$ cat config.mk
export PLATFORM = asap7
export DESIGN_NAME = if_stage
export DESIGN_NICKNAME = d
export VERILOG_FILES = /design/src/rtl/if_stage.sv
export SDC_FILE = /design/constraint.sdc
export NUM_CORES = 1
export LEC_CHECK = 0
export ABC_AREA = 1
export BUFFER_PORTS_ARGS = -buffer_cell BUFx4_ASAP7_75t_R
export CAP_MARGIN = 20
export CORE_ASPECT_RATIO = 1.5
export CORE_MARGIN = 0.75
export CORE_UTILIZATION = 48
export CORNER = WC
export DETAILED_ROUTE_END_ITERATION = 8
export PLACE_DENSITY = 0.85
export SLEW_MARGIN = 20
export SYNTH_ARGS = -nofsm -noshare
export SYNTH_HDL_FRONTEND = slang
export SYNTH_SLANG_ARGS = --single-unit
$ cat constraint.sdc
# times in ps, capacitances in fF
create_clock -name clk -period 330 [get_ports clk]
set_clock_uncertainty 10 [all_clocks]
set_input_delay 33 -clock clk [delete_from_list [all_inputs] [get_ports clk]]
set_output_delay 33 -clock clk [all_outputs]
set_load 5 [all_outputs]
$ cat src/rtl/if_stage.sv
// Instruction-fetch stage: PC register, IF/ID pipeline register, HALT handling.
// Optional fetch counter port enabled by defining IF_FETCH_CNT_EN.
module if_stage #(
    parameter int                  PC_W       = 11,
    parameter int                  INSTR_W    = 32,
    parameter logic [PC_W-1:0]     RESET_PC   = '0,
    parameter logic [INSTR_W-1:0]  HALT_INSTR = '1
) (
    input  logic               clk,
    input  logic               reset,
    input  logic               stall,
    input  logic               branch_taken,
    input  logic [PC_W-1:0]    branch_target,
    input  logic [INSTR_W-1:0] imem_data,
    output logic [PC_W-1:0]    pc,
    output logic [INSTR_W-1:0] if_id_instr,
    output logic [PC_W-1:0]    if_id_pc_plus1,
    output logic               if_id_valid,
    output logic               halted
`ifdef IF_FETCH_CNT_EN
    ,
    output logic [15:0]        fetch_count
`endif
);

    typedef enum logic {
        RUN  = 1'b0,
        HALT = 1'b1
    } state_e;

    state_e             state;
    state_e             state_nxt;
    logic [PC_W-1:0]    pc_nxt;
    logic [PC_W-1:0]    pc_inc;
    logic [INSTR_W-1:0] instr_nxt;
    logic [PC_W-1:0]    pp1_nxt;
    logic               valid_nxt;

    // pc+1 wraps naturally within PC_W bits
    assign pc_inc = pc + PC_W'(1);
    assign halted = (state == HALT);

    // Register update: reset restores everything, else take next values
    always_ff @(posedge clk) begin
        if (reset) begin
            state          <= RUN;
            pc             <= RESET_PC;
            if_id_instr    <= '0;
            if_id_pc_plus1 <= '0;
            if_id_valid    <= 1'b0;
        end else begin
            state          <= state_nxt;
            pc             <= pc_nxt;
            if_id_instr    <= instr_nxt;
            if_id_pc_plus1 <= pp1_nxt;
            if_id_valid    <= valid_nxt;
        end
    end

    // Next state: branch redirect beats stall, stall beats normal fetch
    always_comb begin
        state_nxt = state;
        pc_nxt    = pc;
        instr_nxt = if_id_instr;
        pp1_nxt   = if_id_pc_plus1;
        valid_nxt = if_id_valid;
        if (branch_taken) begin
            state_nxt = RUN;
            pc_nxt    = branch_target;
            instr_nxt = '0;
            pp1_nxt   = '0;
            valid_nxt = 1'b0;
        end else if (!stall) begin
            unique case (state)
                RUN: begin
                    instr_nxt = imem_data;
                    pp1_nxt   = pc_inc;
                    valid_nxt = 1'b1;
                    if (imem_data == HALT_INSTR) begin
                        state_nxt = HALT;
                    end else begin
                        pc_nxt = pc_inc;
                    end
                end
                HALT: begin
                    instr_nxt = '0;
                    valid_nxt = 1'b0;
                end
                default: begin
                    state_nxt = RUN;
                end
            endcase
        end
    end

`ifdef IF_FETCH_CNT_EN
    // Count edges that load a real instruction into IF/ID
    always_ff @(posedge clk) begin
        if (reset) begin
            fetch_count <= '0;
        end else if (!branch_taken && !stall && state == RUN) begin
            fetch_count <= fetch_count + 16'd1;
        end
    end
`endif

endmodule

=== After elaboration in Yosys (flattened, before gate mapping) ===
Index checks and enable logic that the tools add are counted.

* Bits of input ports: 47
* Output and inout port bits: 56
* Bits in registers: 56

* $add $sub $neg: 1
* Mux-type cells: 8
* Reduce and logical (&&, ||, !) cells: 3
* Eq/ne operators: 4
* Bitwise gates (word level): 2

{| class="wikitable"
|+ Operators by type and width
! operator !! number
|-
| $pmux W32 S2 || 1
|-
| $mux W11 || 4
|-
| $eq A32 B32 Y1 const B || 1
|-
| $add A11 B1 Y11 const B || 1
|-
| $ne A2 B2 Y1 const B || 2
|-
| $reduce_and A3 Y1 || 1
|-
| $mux W1 || 2
|-
| $ne A2 B1 Y1 const B || 1
|-
| $not A1 Y1 || 2
|-
| $pmux W1 S2 || 1
|-
| $reduce_and A2 Y1 || 1
|-
| $reduce_or A2 Y1 || 1
|}

=== Depth between registers and ports, before layout ===
Gate-level depths: netlist of run 1.

* Depth in word-level cells: 5
* Depth in mapped cells: 9
* Depth with buffers taken out: 8

=== Worst setup path before layout of run 1 ===
Ideal clock, no wire load.

* Path kind: register to register
* Start point: reg pc[0]
* End point: reg pc[10]
* Stages on the path, launching flop included: 9
* Setup slack: -29.6 ps
* Data required time: 290.0 ps
* Buffers on the path: 0
* Period minus slack after synthesis: 359.6 ps
* Arrival: 319.6 ps
* Cell sequence: DFFHQNx1 NOR2x2 NAND2x2 NOR2x2 NAND2x2 OAI21x1 NAND2x1 NAND2x1 AOI21x1

* Word-level cells in the longest chain between the ends: 5

{| class="wikitable"
|+ Ends and longest elaborated chain
! item !! RTL line !! source
|-
| from (decl) || 15 || <nowiki>output logic [PC_W-1:0] pc,</nowiki>
|-
| from (signal assigned) || 53 || <nowiki>pc <= pc_nxt;</nowiki>
|-
| $add A11 B1 Y11 || 40 || <nowiki>assign pc_inc = pc + PC_W'(1);</nowiki>
|-
| $mux W11 || 79 || <nowiki>if (imem_data == HALT_INSTR) begin</nowiki>
|-
| $mux W11 || 74 || <nowiki>unique case (state)</nowiki>
|-
| $mux W11 || 73 || <nowiki>end else if (!stall) begin</nowiki>
|-
| $mux W11 || 67 || <nowiki>if (branch_taken) begin</nowiki>
|}

Every way passes these cells. The select of a mux whose other input is x is not followed.
A chain may end at the register's enable or synchronous reset.

=== Worst setup path after layout of run 1 ===
* Start point: reg pc[4]
* End point: reg pc[7]

The elaborated chain is that of the path after synthesis.

==> flow_summary.toml, run 1 <==
[job]
cap_violations = 0

[setup_path]
critPathLaunchType = "flop"
critPathArrivalTime_ps = 407
crit_type = "flop to flop"
worstPathRequired_ps = 390
endpoint_kind = "flop"
cp_max_fo = 2

[yosys]
avgSynthCellArea_um2 = 0.126
syn-num-nets = 388
yosys_warnings = 1
syn_inst = 341
syn-cell-area_um2 = 43.0
ys_seq_area_share_pct = 38.0
yosys_register_bits = 56
ys_types = 24

[floorplanning]
dieArea_um2 = 121
start_util_pct = 49.4
die_w_um = 9.23
die_y_um = 13.1
io_pins = 103
core_area_um2 = 87.0
placement_rows = 42

[place]
portBuffers = 102
dpl_cell_area_um2 = 56.8
gp_congestion = 0.539
dpl.hpwl_um = 688

[cells_and_area]
postLayoutCoreUtil_pct = 72.5
stdcell_area_um2 = 63.0
syn2layout_area_growth_pct = 46.7
fill_cells = 414
multiInputGateArea_um2 = 22.4
layout_commonest_cell = "BUFx4"
nets = 567
most-common-layout-cells = "BUFx4 (100), BUFx2 (72), DFFHQNx1 (56), INVx1 (47), AND2x2 (40)"
drive_above_1_share_pct = 54.1
seq_area_um2 = 16.3
num_antenna_cells = 0

[timing]
setup_slack_ps = -17.2
slew_headroom_pct = 55.3
finalCritPeriodShare_pct = 105
setup_viol_count_final = 8
setup_tns_ps = -86.2
worstMarginPinSlew_ps = 143
fmax_mhz = 2880
drv_slew = 0
layout_min_cycle_time_ps = 347
rsz0062_at_grt = "true"
hold_viol = 0

[global_routing]
grtUsageTotal_pct = 9.41
grt_pass1_wl_um = 1480
first_global_vias = 3431
grt_max_degree = 36
grt-ovfl-total = 0

[drt]
post-route-drc-count = 0
route.antenna.remaining_nets = 0
wirelength_m2_um = 334
vias = 3481
vias_per_cell = 5.75
drtIter0Drc = 23
wl_m3_um = 515
avgRoutedWirePerCell_um = 1.58
m4_wirelength_um = 73
routed_wl_um = 957
dr.pass1.iters = 2

[clocking]
root_buffer = "BUFx4"
cts_max_path_buffers = 2
cts_buffers = 5
cts_tree = "done"
h-tree-depth = 2
clock-sinks = 56
clk_latency_ps = 87
clk_pin_slew_ps = 49

[power]
fin_total_pwr_w = 0.000361
power_density_nw_per_um2 = 5730
leakagePower_nw = 881
peakVddDrop_v = 0.00282

[worst_hold_path]
hold_path_class = "primary input to flop"

[run_status]
violations = "negative setup slack"
status = "complete, but fails checks"
[report_power, final]
part	total, W	internal, W	switching, W
Sequential	0.000167	0.000164	0.00000299
Clock	0.000101	0.0000483	0.0000523
Combinational	0.0000935	0.0000471	0.0000457
Total	0.000361	0.000259	0.000101
[Yosys cell counts, drive strengths merged]
library cell | n | area (µm²)
OA211 | 1 | 0.117
AO21 | 10 | 0.875
OR2 | 1 | 0.0875
OA21 | 5 | 0.510
AOI21 | 26 | 3.03
NOR2 | 22 | 2.22
AO22 | 32 | 4.20
AND3 | 2 | 0.175
XOR2 | 5 | 0.802
AOI22 | 3 | 0.437
DFFHQN | 56 | 16.3
INV | 61 | 2.80
NOR3 | 1 | 0.160
NAND3 | 1 | 0.160
AND2 | 40 | 3.50
NAND2 | 45 | 4.52
AOI211 | 3 | 0.525
OAI21 | 8 | 0.933
BUF | 19 | 1.59
[per-layer routing]
metal | GRT usage (%) | up-vias | part of all wire, %
M1 | - | 1431 | -
M3 | 21.5 | 191 | 54
M5 | 2.53 | 0 | 3.6
M7 | 0 | - | 0
M2 | 18.5 | 1810 | 35
M4 | 2.67 | 49 | 7.6
M6 | 0 | 0 | 0
[final cells by class]
cell class / count / area share [%]
clock buffer: 6 / 1.50
sequential: 56 / 25.9
tap: 84 / 3.89
clock inverter: 2 / 0.301
multi-input combinational: 205 / 35.5
inverter: 61 / 4.67
timing repair buffer: 191 / 28.2
[final timing paths]
check / slack (ps) / start / end / depth (start not counted)
worst max-delay path: -17 / pc[4] / pc[7] / 8
worst min-delay path: 16 / reset / pc[10] / 3
worst max register to register: -17 / pc[4] / pc[7] / 8
worst min register to register: 75 / if_id_pc_plus1[9] / if_id_pc_plus1[9] / 1
[kinds of logic (layout without fill, tap and decap cells)]
logic type / count (synthesis) / after routing / synth area share (%)
AOI/OAI and AO/OA: 88 / 88 / 24.7
DFF: 56 / 56 / 38.0
xor gates and xnor gates: 5 / 5 / 1.87
buffers and inverters: 80 / 260 / 10.2
and+or+nand+nor: 112 / 112 / 25.2
[registers in the layout, indices dropped and copies added, names as in the netlist]
signal and cells:
if_id_instr 32, if_id_pc_plus1 11, if_id_valid 1, halted 1, pc 11
[critical path: stages, from the launching register on]
cell	delay, ps
DFFHQNx1	100
NOR2x1	38
BUFx2	45
NAND2x1	19
OAI21x1	25
OAI21x1	27
OAI21x1	25
OAI21x1	22
AOI21x1	19
[through the flow]
| step | hold WS, ps | cells | worst slack (ps) |
|---|---|---|---|
| final | 15.5 | 605 | -17.2 |
| after global placement | 72.9 | 539 | -0.991 |
| after global routing | 14.5 | 605 | -28.7 |
| after floorplan | 14.3 | 341 | -21.3 |
| after CTS | 0.0362 | 579 | -13.7 |
| after detailed placement | 73.9 | 539 | -8.59 |
[what timing repair did]
item | in CTS | in global routing
setup endpoints to repair | 15 | 25
setup buffers | 4 | 8
pin swaps | 4 | 8
gates cloned | 0 | 0
endpoints found under the hold margin | 25 | 18
hold buffers | 28 | 18
gates resized for setup | 22 | 13
(Power assumes the default switching activity.)
==> inputs of run 2 (changes only) <==
Settings changed: PLACE_DENSITY 0.85 to 0.79.
==> run 2 against run 1 <==
Effect of this change:
- the run still ends with negative setup slack unresolved
- die area unchanged
- clock-buffer cell count increased by 1
- routed wire length decreased by 4.9%
- sequential share of layout area up 0.44 points
- utilization is 1.2 points lower
- power is 0.63% higher
- largest cell class unchanged
- highest routed layer unchanged
==> flow_summary.toml, run 2 (synthesized netlist as in run 1, its figures left out) <==
[worst_hold_path]
hold_path_class = "primary input to flop"

[clocking]
cts_buffers = 5
root_buffer = "BUFx4"
cts_tree = "done"
clk_latency_ps = 86
clk_pin_slew_ps = 47
clock-sinks = 56
h-tree-depth = 2
cts_max_path_buffers = 2

[floorplanning]
die_y_um = 13.1
placement_rows = 42
io_pins = 103
core_area_um2 = 87.0
start_util_pct = 49.4
die_w_um = 9.23
dieArea_um2 = 121

[cells_and_area]
syn2layout_area_growth_pct = 44.2
regMostFlops = "if_id_instr"
drive_above_1_share_pct = 52.7
layout_commonest_cell = "BUFx4"
nets = 551
fill_cells = 447
most-common-layout-cells = "BUFx4 (100), DFFHQNx1 (56), BUFx2 (56), INVx1 (47), AND2x2 (40)"
num_antenna_cells = 0
largest_reg_flops = 32
seq_area_um2 = 16.3
top_regs = "if_id_instr (32), if_id_pc_plus1 (11), pc (11)"
multiInputGateArea_um2 = 22.4

[drt]
route.antenna.remaining_nets = 0
drtIter0Drc = 28
vias_per_cell = 5.64
avgRoutedWirePerCell_um = 1.54
vias = 3321
post-route-drc-count = 0
routed_wl_um = 910
dr.pass1.iters = 2

[place]
dpl.hpwl_um = 661
preCtsSetupSlack_ps = -13.2
gp_congestion = 0.533
portBuffers = 102

[timing]
rsz0062_at_grt = "true"
finalCritPeriodShare_pct = 105
setup_viol_count_final = 11
layout_min_cycle_time_ps = 347
slew_headroom_pct = 54.1
setup_slack_ps = -16.9
hold_viol = 0
setup_tns_ps = -95.6
fmax_mhz = 2880
drv_slew = 0
worstMarginPinSlew_ps = 147

[global_routing]
grtUsageTotal_pct = 9.29
grt_pass1_wl_um = 1440
grt-ovfl-total = 0
grt_max_degree = 38
first_global_vias = 3324

[job]
cap_violations = 0

[power]
power_density_nw_per_um2 = 5870
leakagePower_nw = 864
peakVddDrop_v = 0.00307

[run_status]
status = "complete, but fails checks"
violations = "negative setup slack"

[setup_path]
cp_max_fo = 6
endpoint_kind = "flop"
worstPathRequired_ps = 385
crit_type = "flop to flop"
critPathArrivalTime_ps = 401
critPathLaunchType = "flop"
## run 2: cell count changes in the layout (fill, tap and decap cells not counted), sizes merged
cell and delta:
BUF -15, INV -1
## run 2: final cells by class
cell class	count	area share, %
Timing Repair Buffer	175	26.9
Inverter	61	4.73
Sequential cell	56	26.4
Multi-Input combinational cell	205	36.1
Clock inverter	1	0.118
Clock buffer	7	1.86
Tap cell	84	3.95
## run 2: what timing repair did
item,in CTS,in global routing
setup buffers,7,3
endpoints found under the hold margin,21,14
gates resized for setup,18,16
pin swaps,8,1
hold buffers,24,14
setup endpoints to repair,43,33
## run 2: worst paths after layout
check | from | endpoint | slack [ps] | cells after the start
worst min register to register | if_id_pc_plus1[6] | if_id_pc_plus1[6] | 76 | 1
worst max register to register | pc[0] | pc[7] | -17 | 8
worst min-delay path | imem_data[12] | if_id_instr[12] | 4 | 3
worst max-delay path | pc[0] | pc[7] | -17 | 8
## run 2: metal layers
metal / up-vias / track usage, % / wire length, µm
M1: 1399 / - / -
M2: 1714 / 17.5 / 321
M3: 158 / 20.9 / 478
M4: 50 / 2.81 / 66
M5: 0 / 3.67 / 43
M6: 0 / 0 / 0
M7: - / 0 / 0
## run 2: stage by stage
stage / hold slack (ps) / power, W / instance area [µm²] / std cells / util, %
after floorplan: 14.3 / 0.000224 / 43.0 / 341 / -
after global placement: 72.9 / 0.000254 / 56.4 / 533 / 64.8
after detailed placement: 73.3 / 0.000254 / 56.4 / 533 / 64.8
after CTS: 0.117 / 0.000361 / 60.3 / 572 / 69.4
after global routing: -0.389 / 0.000374 / 62.0 / 589 / 71.3
final: 4.03 / 0.000364 / 62.0 / 589 / 71.3
## run 2: power by group
part	leakage (nW)	internal [W]	switching, W	total [W]
Clock	23.5	0.0000563	0.0000501	0.000106
Sequential	148	0.000164	0.00000294	0.000167
Combinational	693	0.0000450	0.0000444	0.0000900
Total	864	0.000265	0.0000974	0.000364
## run 2: worst max-delay path, stage by stage, from the launching register on
cell,delay (ps)
DFFHQNx1,105
NOR2x2,29
NAND2x2,31
BUFx3,37
OAI21x1,20
OAI21x1,25
OAI21x1,25
OAI21x1,23
AOI21x1,19
==> inputs of run 3 (changes only) <==
Settings changed: SKIP_LAST_GASP set to 1.
==> run 3 against run 2 <==
Effect of this change:
- the flow still finishes with violations (negative setup slack)
- first-iteration DRC count rose by 3.6%
- die area is the same
- sequential cell count did not move
- utilization is essentially flat
- largest cell class unchanged
- highest routed layer unchanged
==> flow_summary.toml, run 3 (synthesized netlist as in run 1, its figures left out) <==
[run_status]
status = "complete, but fails checks"
violations = "negative setup slack"

[cells_and_area]
top_regs = "if_id_instr (32), if_id_pc_plus1 (11), pc (11)"
stdcell_area_um2 = 61.9
largest_reg_flops = 32
seq_area_um2 = 16.3
layout_commonest_cell = "BUFx4"
multiInputGateArea_um2 = 22.4
nets = 551
finalNonFillerCells = 589
num_antenna_cells = 0
syn2layout_area_growth_pct = 44.1
most-common-layout-cells = "BUFx4 (100), DFFHQNx1 (56), BUFx2 (56), INVx1 (47), AND2x2 (40)"
regMostFlops = "if_id_instr"
fill_cells = 446
drive_above_1_share_pct = 52.7

[clocking]
root_buffer = "BUFx4"
cts_tree = "done"
h-tree-depth = 2
clk_pin_slew_ps = 47
clk_latency_ps = 86
cts_max_path_buffers = 2
clock-sinks = 56
cts_buffers = 5

[global_routing]
grt_max_degree = 38
grt_pass1_wl_um = 1440
grtUsageTotal_pct = 9.29
first_global_vias = 3326
grt-ovfl-total = 0

[drt]
routed_wl_um = 913
dr.pass1.iters = 2
avgRoutedWirePerCell_um = 1.55
m4_wirelength_um = 66
drtIter0Drc = 29
vias = 3332
route.antenna.remaining_nets = 0
post-route-drc-count = 0
vias_per_cell = 5.66
wirelength_m2_um = 319
wl_m3_um = 483

[power]
fin_total_pwr_w = 0.000363
leakagePower_nw = 864
power_density_nw_per_um2 = 5870
peakVddDrop_v = 0.00307

[timing]
worstMarginPinSlew_ps = 147
rsz0062_at_grt = "true"
hold_viol = 0
setup_slack_ps = -16.8
setup_viol_count_final = 11
drv_slew = 0
finalCritPeriodShare_pct = 105
slew_headroom_pct = 54.1
fmax_mhz = 2880
layout_min_cycle_time_ps = 347

[setup_path]
worstPathRequired_ps = 385
worstReg2RegStart = "pc[0]"
cp_max_fo = 6
r2r_cells = 8
rrSetupSlack_ps = -17
reg2reg_to = "pc[7]"
endpoint_kind = "flop"
crit_type = "flop to flop"
critPathLaunchType = "flop"
critPathArrivalTime_ps = 401

[place]
dpl.hpwl_um = 661
portBuffers = 102
gp_congestion = 0.533
dp_cells = 533
dpl_cell_area_um2 = 56.4
preCtsSetupSlack_ps = -13.2

[job]
cap_violations = 0

[floorplanning]
io_pins = 103
dieArea_um2 = 121
core_area_um2 = 87.0
die_y_um = 13.1
start_util_pct = 49.4
die_w_um = 9.23
placement_rows = 42

[worst_hold_path]
hold_end = "if_id_instr[12]"
hold_path_class = "primary input to flop"
holdCritStartpoint = "imem_data[12]"
hold_depth = 3
[run 3: where the power goes]
| group | switching (W) | total (W) | leakage (nW) | internal, W |
|---|---|---|---|---|
| registers | 0.00000294 | 0.000167 | 148 | 0.000164 |
| logic | 0.0000444 | 0.0000900 | 692 | 0.0000449 |
| clock network | 0.0000500 | 0.000106 | 23.5 | 0.0000563 |
[run 3: timing repair]
item | 4_1_cts | 5_1_grt
pin swaps | 8 | 1
resized for setup | 18 | 15
setup buffers | 7 | 3
hold buffers | 24 | 14
setup endpoints to repair | 43 | 33
gates cloned | 0 | 0
endpoints found under the hold margin | 21 | 14
[run 3: final cells by class]
| cell class | instances | share of cell area, % |
|---|---|---|
| Tap cell | 84 | 3.95 |
| Clock inverter | 1 | 0.118 |
| Multi-Input combinational cell | 205 | 36.1 |
| Sequential cell | 56 | 26.4 |
| Inverter | 61 | 4.73 |
| Timing Repair Buffer | 175 | 26.9 |
| Clock buffer | 7 | 1.86 |
[run 3: metal layers]
layer / vias to the layer above / share of wire [%] / global-route usage, %
M7: - / 0 / 0
M6: 0 / 0 / 0
M5: 0 / 4.7 / 3.67
M4: 50 / 7.2 / 2.81
M3: 157 / 53 / 20.9
M2: 1726 / 35 / 17.5
M1: 1399 / - / -
[run 3: worst max-delay path, stage by stage, from the launching register on]
cell,delay (ps)
DFFHQNx1,105
NOR2x2,29
NAND2x2,31
BUFx3,37
OAI21x1,20
OAI21x1,25
OAI21x1,25
OAI21x1,23
AOI21x1,19
[run 3: per-stage QoR]
step	setup TNS (ps)	util [%]	hold slack, ps
floorplan	-141	-	14.3
global placement	-23.8	64.8	72.9
detailed placement	-59.5	64.8	73.3
CTS	-108	69.4	0.117
global route	-332	71.2	-0.389
finish	-95.2	71.2	3.92
[run 3: worst max path at each step]
stage	start	to	slack (ps)	cells after the start
floorplan	pc[0]	pc[10]	-21	8
global placement	pc[0]	pc[10]	-7	8
detailed placement	pc[0]	pc[10]	-13	8
CTS	pc[0]	pc[10]	-17	8
global route	pc[0]	pc[10]	-32	8
finish	pc[0]	pc[7]	-17	8
